### config.mk
export PLATFORM = asap7
export DESIGN_NAME = alu_result_bcd
export DESIGN_NICKNAME = d
export VERILOG_FILES = /design/src/rtl/alu_result_bcd.sv
export SDC_FILE = /design/constraint.sdc
export NUM_CORES = 1
export LEC_CHECK = 0
export BUFFER_PORTS_ARGS = -buffer_cell BUFx2_ASAP7_75t_R
export CORE_AREA = 2.5 2.5 12.9 13.1
export CORNER = BC
export DETAILED_ROUTE_END_ITERATION = 8
export DIE_AREA = 0 0 15.4 15.6
export GPL_TIMING_DRIVEN = 0
export HOLD_SLACK_MARGIN = 10.0
export PLACE_DENSITY = 0.59
export SLEW_MARGIN = 10
export SYNTH_ARGS = -nofsm -noshare
export SYNTH_HDL_FRONTEND = slang
export SYNTH_SLANG_ARGS = --single-unit
### constraint.sdc
# times in ps, capacitances in fF
create_clock -name clk -period 366 [get_ports clk]
set_clock_uncertainty 5 [all_clocks]
set_input_delay 91.5 -clock clk [delete_from_list [all_inputs] [get_ports clk]]
set_output_delay 91.5 -clock clk [all_outputs]
set_load 2 [all_outputs]
### src/rtl/alu_result_bcd.sv
// alu_result_bcd
// Sequential binary-to-BCD converter for the ALU result display path.
// Uses shift-add-3 (double dabble) and processes one bit per clock, with a
// start/done handshake. A subtract result with its MSB set is shown as a
// magnitude plus a negative flag. The undefined opcode 2'b11 produces an
// all-ones digit pattern and raises err.
module alu_result_bcd #(
    parameter int BIN_W  = 10,
    parameter int DIGITS = 4
) (
    input  logic                  clk,
    input  logic                  rst,
    input  logic                  start,
    input  logic [BIN_W-1:0]      bin_in,
    input  logic [1:0]            operation,
    output logic                  busy,
    output logic                  done,
    output logic [4*DIGITS-1:0]   bcd_out,
    output logic                  neg,
    output logic                  err
);

    localparam int CNT_W = $clog2(BIN_W + 1);
    localparam int BCD_W = 4 * DIGITS;

    // DONE is never entered: the final shift edge loads the outputs and
    // returns to IDLE directly. This lets a start presented during the
    // done cycle be accepted at the very next edge. DONE is kept as a
    // decoded state so that an upset into it recovers to IDLE.
    typedef enum logic [1:0] {
        ST_IDLE  = 2'b00,
        ST_SHIFT = 2'b01,
        ST_DONE  = 2'b10
    } state_t;

    state_t             state_q,    state_d;
    logic [CNT_W-1:0]   cnt_q,      cnt_d;
    logic [BIN_W-1:0]   opnd_q,     opnd_d;
    logic [BCD_W-1:0]   acc_q,      acc_d;
    logic               pend_neg_q, pend_neg_d;
    logic               pend_err_q, pend_err_d;
    logic               busy_q,     busy_d;
    logic               done_q,     done_d;
    logic [BCD_W-1:0]   bcd_q,      bcd_d;
    logic               neg_q,      neg_d;
    logic               err_q,      err_d;

    logic [BCD_W-1:0]   adj_s;
    logic [BCD_W-1:0]   acc_next_s;
    logic [BIN_W-1:0]   opnd_next_s;
    logic               last_shift_s;

    // Adds 3 to every BCD digit that is 5 or more, before the next shift.
    function automatic logic [BCD_W-1:0] add3_digits(input logic [BCD_W-1:0] v);
        logic [BCD_W-1:0] r;
        r = v;
        for (int i = 0; i < DIGITS; i++) begin
            if (r[4*i +: 4] >= 4'd5) begin
                r[4*i +: 4] = r[4*i +: 4] + 4'd3;
            end else begin
                r[4*i +: 4] = r[4*i +: 4];
            end
        end
        return r;
    endfunction

    // One double-dabble step: adjust the digits, then shift {acc, operand} left by one.
    always_comb begin
        adj_s        = add3_digits(acc_q);
        acc_next_s   = {adj_s[BCD_W-2:0], opnd_q[BIN_W-1]};
        opnd_next_s  = {opnd_q[BIN_W-2:0], 1'b0};
        last_shift_s = (cnt_q == CNT_W'(BIN_W - 1));
    end

    // Next-state and next-output logic for the IDLE/SHIFT/DONE sequencer.
    always_comb begin
        state_d    = state_q;
        cnt_d      = cnt_q;
        opnd_d     = opnd_q;
        acc_d      = acc_q;
        pend_neg_d = pend_neg_q;
        pend_err_d = pend_err_q;
        busy_d     = busy_q;
        done_d     = 1'b0;
        bcd_d      = bcd_q;
        neg_d      = neg_q;
        err_d      = err_q;

        case (state_q)
            ST_IDLE: begin
                if (start) begin
                    state_d = ST_SHIFT;
                    busy_d  = 1'b1;
                    cnt_d   = '0;
                    acc_d   = '0;
                    case (operation)
                        2'b01: begin
                            // Subtract: a set MSB means negative, so convert to magnitude.
                            if (bin_in[BIN_W-1]) begin
                                opnd_d     = (~bin_in) + {{(BIN_W-1){1'b0}}, 1'b1};
                                pend_neg_d = 1'b1;
                            end else begin
                                opnd_d     = bin_in;
                                pend_neg_d = 1'b0;
                            end
                            pend_err_d = 1'b0;
                        end
                        2'b11: begin
                            opnd_d     = '0;
                            pend_neg_d = 1'b0;
                            pend_err_d = 1'b1;
                        end
                        default: begin
                            opnd_d     = bin_in;
                            pend_neg_d = 1'b0;
                            pend_err_d = 1'b0;
                        end
                    endcase
                end else begin
                    state_d = ST_IDLE;
                end
            end

            ST_SHIFT: begin
                acc_d  = acc_next_s;
                opnd_d = opnd_next_s;
                if (last_shift_s) begin
                    // Final shift: publish the result and return to IDLE on this same edge.
                    state_d = ST_IDLE;
                    cnt_d   = '0;
                    busy_d  = 1'b0;
                    done_d  = 1'b1;
                    bcd_d   = pend_err_q ? {BCD_W{1'b1}} : acc_next_s;
                    neg_d   = pend_neg_q & ~pend_err_q;
                    err_d   = pend_err_q;
                end else begin
                    state_d = ST_SHIFT;
                    cnt_d   = cnt_q + CNT_W'(1);
                end
            end

            ST_DONE: begin
                state_d = ST_IDLE;
                busy_d  = 1'b0;
            end

            default: begin
                state_d = ST_IDLE;
                busy_d  = 1'b0;
                cnt_d   = '0;
            end
        endcase
    end

    // State and output registers; an asynchronous reset abandons any conversion in progress.
    always_ff @(posedge clk or posedge rst) begin
        if (rst) begin
            state_q    <= ST_IDLE;
            cnt_q      <= '0;
            opnd_q     <= '0;
            acc_q      <= '0;
            pend_neg_q <= 1'b0;
            pend_err_q <= 1'b0;
            busy_q     <= 1'b0;
            done_q     <= 1'b0;
            bcd_q      <= '0;
            neg_q      <= 1'b0;
            err_q      <= 1'b0;
        end else begin
            state_q    <= state_d;
            cnt_q      <= cnt_d;
            opnd_q     <= opnd_d;
            acc_q      <= acc_d;
            pend_neg_q <= pend_neg_d;
            pend_err_q <= pend_err_d;
            busy_q     <= busy_d;
            done_q     <= done_d;
            bcd_q      <= bcd_d;
            neg_q      <= neg_d;
            err_q      <= err_d;
        end
    end

    assign busy    = busy_q;
    assign done    = done_q;
    assign bcd_out = bcd_q;
    assign neg     = neg_q;
    assign err     = err_q;

endmodule

==> results of run 1 <==
## final cells by class
cell class / instances / area [sq um] / area share (%)
Timing Repair Buffer: 34 / 2.73 / 5.43
Tap cell: 76 / 2.22 / 4.41
Multi-Input combinational cell: 174 / 19.2 / 38.2
Inverter: 35 / 1.63 / 3.25
Sequential cell: 53 / 20.1 / 40.0
Buffer: 14 / 1.37 / 2.73
Clock inverter: 1 / 0.0729 / 0.145
Tie cell: 53 / 2.32 / 4.62
Clock buffer: 7 / 0.612 / 1.22
## power by group through the flow
stage | combinational (uW) | clock, uW | sequential, uW
floorplan | 494 | 0 | 454
global placement | 582 | 0 | 466
detailed placement | 588 | 0 | 466
CTS | 589 | 108 | 459
global route | 616 | 113 | 466
finish | 581 | 106 | 458
## metal layers
layer | wire (um) | vias to the layer above
M2 | 324 | 1552
M6 | 0 | 0
M3 | 396 | 119
M7 | 0 | -
M4 | 71 | 16
M1 | - | 1083
M5 | 14 | 0
## synth_stat cells
master	count
AND2x2	7
AND2x4	1
AND3x1	7
AO21x1	21
AO222x2	1
AO32x1	2
AOI21x1	5
AOI22x1	14
BUFx12f	1
BUFx2	10
BUFx3	1
BUFx6f	2
DFFASRHQNx1	53
INVx1	32
INVx2	1
INVx3	1
INVx4	1
NAND2x1	14
NAND3x1	3
NOR2x1	5
OA211x2	9
OA21x2	14
OA22x2	1
OA31x2	2
OAI21x1	22
OR2x2	2
OR3x1	26
OR4x1	2
OR5x1	1
OR5x2	1
TIEHIx1	1
XNOR2x2	8
XOR2x2	6
## flip-flops by register name, summed over array words and instances (netlist names)
register,flops
pend_err_q,1
busy,1
cnt_q,4
err,1
neg,1
acc_q,16
done,1
opnd_q,10
bcd_out,16
pend_neg_q,1
state_q,1
## worst paths after layout
check                      depth (start not counted)  slack (ps)                   start                     end
max in group asynchronous                          3         249                     rst    state_q[0]$_DFF_PP0_
min                                                1          33  bcd_out[7]$_DFFE_PP0P_  bcd_out[7]$_DFFE_PP0P_
max reg2reg                                        5         173    cnt_q[2]$_DFFE_PP0P_  bcd_out[4]$_DFFE_PP0P_
min reg2reg                                        1          33  bcd_out[7]$_DFFE_PP0P_  bcd_out[7]$_DFFE_PP0P_
max                                                2         149  bcd_out[0]$_DFFE_PP0P_              bcd_out[0]
min in group asynchronous                          2          50                     rst    acc_q[7]$_DFFE_PP0P_
## metrics by stage
stage,cells,hold slack [ps],total power [uW],instance area (sq um)
detailed placement,439,33.3,1050,49.5
finish,447,32.8,1150,50.2
global route,447,33.5,1200,50.2
floorplan,329,31.9,949,44.6
global placement,438,33.2,1050,49.2
CTS,447,33.0,1160,50.2
## logic make-up after synthesis
kind of cell	Yosys count	share of synthesized area (%)
buf+inv	49	7.07
other cells	1	0.103
xor+xnor	14	5.31
flops	53	47.5
simple gates	69	15.2
compound gates	91	24.8
==> results.tsv, run 1 <==
metric	value	unit
Final Max Tran Viols	0	
largest net degree at the start of global routing	35	
layout cell share with drive strength beyond 1	30.2	%
drt wl/cell	1.81	um
count of cell types in the netlist	33	
crit end category	output port	
vias per cell	6.20	
RSZ-0062 raised after global routing	no	
worst path cell trace	INVx1 -> BUFx2	
Crit Path Class	reg2out	
fin util	47.4	%
M3 GRT Util	8.00	%
slowest cell on the critical path	DFFASRHQNx1	
gr ovfl total	0	
Vias	2770	
Starting Density	40.0	%
crit share post-route	59.4	%
CTS clk-pin slew, worst paths	37	ps
Worst Tran Pin Value	65.4	ps
antenna fix cells	0	
DRC viols	0	
Period minus WS final	217	ps
Layout Area Growth over Synthesis	18.7	%
crit-path leading delay family	flip-flops	
Post-Syn Instances	277	
crit path max fanout	2	
M4 usage	1.85	%
I/O Pins	35	
Synth area leader	DFFASRHQNx1	
synthesized flop and latch total	53	
initial drt markers	53	
Die Height	15.6	um
status	finished clean	
routability-driven placement congestion ratio	0.536	
I/O Buffers	33	
synth top area cells	DFFASRHQNx1, OAI21x1, OR3x1	
GRT Util Overall	4.05	%
clk sink count	53	
Core ar.	106	sq um
vias in the first global route	2486	
pre-CTS WS	139	ps
Total Routed Length	807	um
Slew Limit Headroom	79.6	%
final hold viol count	0	
row cnt	38	
Worst-Skew Late Latency	44	ps
fmax	4.60	GHz
Worst Hold Class	reg2reg	
first-pass GRT wire length	1.30	mm
estimated wirelength of the detail-placed design	609	um
Post-DRT Antenna Nets	0	
Setup-failing EPs final	0	
Worst setup SP type	register	
Sequential Power Share	40.0	%
setup TNS	0	ps
total CTS buffers	5	
WP data required	270	ps
most frequent cells in the layout	DFFASRHQNx1, TIEHIx1, BUFx2, INVx1, OR3x1	
fin worst setup slack	149	ps
synth warn	1	
Pint	682	uW
crit path DAT	121	ps
die footprint	240	sq um
Sw Ratio	40.5	%
first drt pass iteration count	3	
CTS tree	done	
largest buffer count on any clock path	2	
Worst VDD drop	6.98	mV
setup repair bufs after CTS	0	
Final nets	385	
switching power total	463	uW
Leak Pwr	0.0244	uW
root buf cell	BUFx2	
top cell type's share of synthesized area	47.5	%
clock network power share	9.3	%
# resized after CTS	0	
GRT busiest layer	M2	
Comb pwr share	50.7	%
Cell Pwr Density	22800	mW/mm^2
Buf/Inv on CP	2	
Max-cap violations	0	
hold_buf cts	0	
H-tree Lvls	2	
# fillers	563	
Chip Width	15.4	um
post-synthesis area per instance	0.153	sq um
global routing usage on M2	9.01	%
post-synthesis cell area	42.3	sq um
slowest stage delay, CP	52	ps
sequential share of the synthesized area	47.5	%
Note: power is estimated with default switching activity, not from simulation.
==> run 2, diff against run 1 <==
--- a/config.mk
+++ b/config.mk
@@ -12,7 +12,7 @@
 export DIE_AREA = 0 0 15.4 15.6
 export GPL_TIMING_DRIVEN = 0
 export HOLD_SLACK_MARGIN = 10.0
-export PLACE_DENSITY = 0.59
+export PLACE_DENSITY = 0.61
 export SLEW_MARGIN = 10
 export SYNTH_ARGS = -nofsm -noshare
 export SYNTH_HDL_FRONTEND = slang
==> constraint.sdc (replaced) <==
# times in ps, capacitances in fF
create_clock -name clk -period 180 [get_ports clk]
set_clock_uncertainty 5 [all_clocks]
set_input_delay 45 -clock clk [delete_from_list [all_inputs] [get_ports clk]]
set_output_delay 45 -clock clk [all_outputs]
set_load 2 [all_outputs]
==> results.tsv, run 2 (synthesized netlist as in run 1, its figures left out) <==
metric	value	unit
vias per cell	6.15	
Worst VDD drop	13.1	mV
WHS	14.0	ps
Final nets	396	
WL M3	378	um
Leak Pwr	0.0257	uW
Worst-Skew Late Latency	42	ps
largest net degree at the start of global routing	33	
Period minus WS final	178	ps
initial drt markers	53	
vias in the first global route	2546	
switching power total	945	uW
root buf cell	BUFx2	
clk sink count	53	
antenna fix cells	0	
DRC viols	0	
estimated wirelength of the detail-placed design	603	um
Worst Hold Class	in2reg	
Post-DRT Antenna Nets	0	
Sw Ratio	39.9	%
I/O Pins	35	
total CTS buffers	5	
CTS clk-pin slew, worst paths	32	ps
Vias	2803	
top routing layer in use	M5	
crit share post-route	99.2	%
I/O Buffers	33	
fin worst setup slack	1.51	ps
Crit Path Class	reg2reg	
first drt pass iteration count	3	
Die Height	15.6	um
Max-cap violations	0	
Worst setup SP type	register	
total power	2370	uW
WP data required	203	ps
Pint	1420	uW
routability-driven placement congestion ratio	0.527	
fin area	51.2	sq um
clock network power share	8.8	%
CTS tree	done	
placed cell areas	49.5	sq um
GRT Util Overall	4.05	%
first-pass GRT wire length	1.31	mm
gr ovfl total	0	
crit end category	register	
Sequential Power Share	39.2	%
status	finished clean	
crit path DAT	202	ps
crit path max fanout	10	
Starting Density	40.0	%
pre-CTS WS	-2.33	ps
Cell Pwr Density	46200	mW/mm^2
Chip Width	15.4	um
RSZ-0062 raised after global routing	yes	
largest buffer count on any clock path	2	
Hold Crit Depth	3	
final hold viol count	0	
layout cell share with drive strength beyond 1	32.1	%
R2R depth	5	
Slew Limit Headroom	76.3	%
Final Max Tran Viols	0	
most frequent cells in the layout	DFFASRHQNx1, TIEHIx1, BUFx2, INVx1, OR3x1	
Worst Tran Pin Value	76.0	ps
row cnt	38	
Comb pwr share	52.0	%
routed wl M4	67	um
die footprint	240	sq um
H-tree Lvls	2	
Total Routed Length	803	um
Setup-failing EPs final	0	
Layout Area Growth over Synthesis	21.1	%
fmax	5.60	GHz
M2 wire length	340	um
drt wl/cell	1.76	um
Core ar.	106	sq um
[run 2: what timing repair did]
item / 4_1_cts / 5_1_grt
gates cloned: 0 / 1
pin swaps: 0 / 2
gates resized for setup: 0 / 3
hold endpoints to repair: 21 / 1
setup endpoints to repair: 16 / 16
setup buffers: 4 / 4
hold buffers: 1 / 1
[run 2: worst paths after layout]
path	start	slack (ps)	endpoint
worst max-delay path	state_q[0]$_DFF_PP0_	2	bcd_out[2]$_DFFE_PP0P_
worst min-delay path	bin_in[8]	14	opnd_q[9]$_DFFE_PP0P_
worst max register to register	state_q[0]$_DFF_PP0_	2	bcd_out[2]$_DFFE_PP0P_
worst min register to register	bcd_out[2]$_DFFE_PP0P_	33	bcd_out[2]$_DFFE_PP0P_
max in group asynchronous	rst	87	opnd_q[5]$_DFFE_PP0P_
min in group asynchronous	rst	19	done$_DFF_PP0_
[run 2: power groups by stage]
stage	clock network, uW	registers, uW	logic [uW]
floorplan	0	924	1010
global placement	0	948	1180
detailed placement	0	947	1190
CTS	211	930	1220
global route	222	946	1300
finish	208	929	1230
[run 2: cell type report]
type	instances	area (sq um)
Multi-Input combinational cell	174	19.2
Sequential cell	53	20.1
Inverter	35	1.63
Buffer	14	1.49
Tie cell	53	2.32
Timing Repair Buffer	44	3.60
Fill cell	583	54.6
Clock buffer	6	0.598
Timing Repair inverter	1	0.0583
Tap cell	76	2.22
[run 2: per-layer routing]
layer,vias up,GRT usage (%)
M1,1103,-
M2,1570,9.55
M3,116,7.69
M4,14,1.42
M5,0,1.04
M6,0,0
M7,-,0
[run 2: critical path, cell delays in order, from the launching register on]
cell	delay, ps
DFFASRHQNx1	44
BUFx3	18
OR5x2	47
BUFx6f	20
BUFx12f	16
AOI22x1	12
[run 2: per-stage QoR]
stage | util [%] | setup TNS, ps | cells
5_1_grt | 48.4 | -17.8 | 456
2_1_floorplan | - | 0 | 329
4_1_cts | 47.8 | 0 | 450
3_3_place_gp | 46.5 | -55.0 | 438
6_report | 48.4 | 0 | 456
3_5_place_dp | 46.8 | -10.0 | 439
==> run 3, diff against run 2 <==
--- a/config.mk
+++ b/config.mk
@@ -13,6 +13,7 @@
 export GPL_TIMING_DRIVEN = 0
 export HOLD_SLACK_MARGIN = 10.0
 export PLACE_DENSITY = 0.61
+export REMOVE_ABC_BUFFERS = 1
 export SLEW_MARGIN = 10
 export SYNTH_ARGS = -nofsm -noshare
 export SYNTH_HDL_FRONTEND = slang
==> results.tsv, run 3 (synthesized netlist as in run 1, its figures left out) <==
metric	value	unit
status	finished clean	
reg2reg end	neg$_DFFE_PP0P_	
crit share post-route	100	%
largest net degree at the start of global routing	33	
CTS tree	done	
Setup-failing EPs final	0	
fmax	5.56	GHz
WL M3	400	um
Final Max Tran Viols	0	
vias per cell	6.32	
clk sink count	53	
most frequent cells in the layout	DFFASRHQNx1, TIEHIx1, BUFx2, INVx1, OR3x1	
Final nets	390	
Worst-Skew Late Latency	44	ps
gr ovfl total	0	
antenna fix cells	0	
R2R depth	5	
Worst Tran Pin Value	80.8	ps
DRC viols	0	
placed cell areas	48.2	sq um
Layout Area Growth over Synthesis	20.6	%
reg-to-reg startpoint	state_q[0]$_DFF_PP0_	
Slew Limit Headroom	74.8	%
Post-DRT Antenna Nets	0	
Core ar.	106	sq um
Crit Path Class	reg2reg	
Worst Hold Class	in2async	
Max-cap violations	0	
crit end category	register	
Worst VDD drop	13.7	mV
I/O Buffers	34	
Die Height	15.6	um
Cell Pwr Density	46900	mW/mm^2
Leak Pwr	0.0252	uW
drt wl/cell	1.84	um
total power	2390	uW
layout cell share with drive strength beyond 1	31.4	%
root buf cell	BUFx2	
total CTS buffers	5	
top routing layer in use	M5	
die footprint	240	sq um
M2 wire length	340	um
CTS clk-pin slew, worst paths	37	ps
Setup crit start	state_q[0]$_DFF_PP0_	
vias in the first global route	2609	
initial drt markers	52	
Worst setup SP type	register	
first drt pass iteration count	2	
row cnt	38	
flop-to-flop setup slack	0.05	ps
RSZ-0062 raised after global routing	yes	
fin area	51.0	sq um
Starting Density	40.0	%
count of non-filler cells in the finished layout	452	
Vias	2857	
first-pass GRT wire length	1.34	mm
Total Routed Length	831	um
estimated wirelength of the detail-placed design	556	um
final hold viol count	0	
largest buffer count on any clock path	2	
routability-driven placement congestion ratio	0.509	
GRT Util Overall	4.15	%
critical path endpoint	neg$_DFFE_PP0P_	
# fillers	586	
Chip Width	15.4	um
crit path max fanout	5	
crit path DAT	204	ps
I/O Pins	35	
Period minus WS final	180	ps
Placed Cells	426	
H-tree Lvls	2	
routed wl M4	76	um
WP data required	204	ps
run 3: cell types whose count changed in the layout (fill, tap and decap cells not counted), sizes merged:
cell | before | now
AND2 | 8 | 9
BUF | 64 | 57
INV | 36 | 37
OR5 | 2 | 3
run 3: worst max-delay path, cell delays in order (launching register included):
cell	delay [ps]
DFFASRHQNx1	48
BUFx3	17
OR5x2	45
BUFx6f	19
OR3x1	23
OAI21x1	6
run 3: layout make-up:
type,instances,area (sq um),share of cell area (%)
repair buffers,51,4.49,8.81
clock inverters,2,0.146,0.286
tie cells,53,2.32,4.55
multi-input cells,176,19.5,38.2
well taps,76,2.22,4.35
flip-flops and latches,53,20.1,39.4
clock buffers,6,0.598,1.17
inverters,35,1.66,3.26
run 3: layer usage:
layer / GRT usage (%) / vias up
M6: 0 / 0
M3: 8.01 / 108
M2: 9.47 / 1634
M7: 0 / -
M1: - / 1098
M5: 0.906 / 0
M4: 1.81 / 17
run 3: power by group:
group          internal (uW)  leakage, uW  total (uW)  switching (uW)
Combinational            621       0.0186        1220             594
Clock                   82.8     0.000544         226             144
Sequential               722      0.00612         952             230
run 3: how the worst min path moves through the flow:
stage                                         end  cells past startpoint
final                        cnt_q[2]$_DFFE_PP0P_                      3
after global routing         cnt_q[2]$_DFFE_PP0P_                      3
after CTS                   opnd_q[9]$_DFFE_PP0P_                      3
after detailed placement   bcd_out[3]$_DFFE_PP0P_                      1
after global placement    bcd_out[14]$_DFFE_PP0P_                      1
after floorplan                   neg$_DFFE_PP0P_                      1
run 3: timing repair:
action,4_1_cts,5_1_grt
cloned,1,1
pin swaps,1,0
setup buffers,9,3
gates resized for setup,2,3
endpoints found under the hold margin,23,1
hold buffers,3,1
setup endpoints to repair,53,17
run 3: metrics by stage:
stage / utilization, % / hold WS, ps / TNS, ps / setup WS, ps
final: 48.2 / 16.9 / 0 / 0.0519
after floorplan: - / 31.9 / -5982 / -144
after CTS: 47.6 / 10.7 / 0 / 0.0346
after global routing: 48.2 / 14.3 / -2.02 / -1.83
after global placement: 45.2 / 33.2 / -8498 / -198
after detailed placement: 45.6 / 33.5 / -8436 / -198
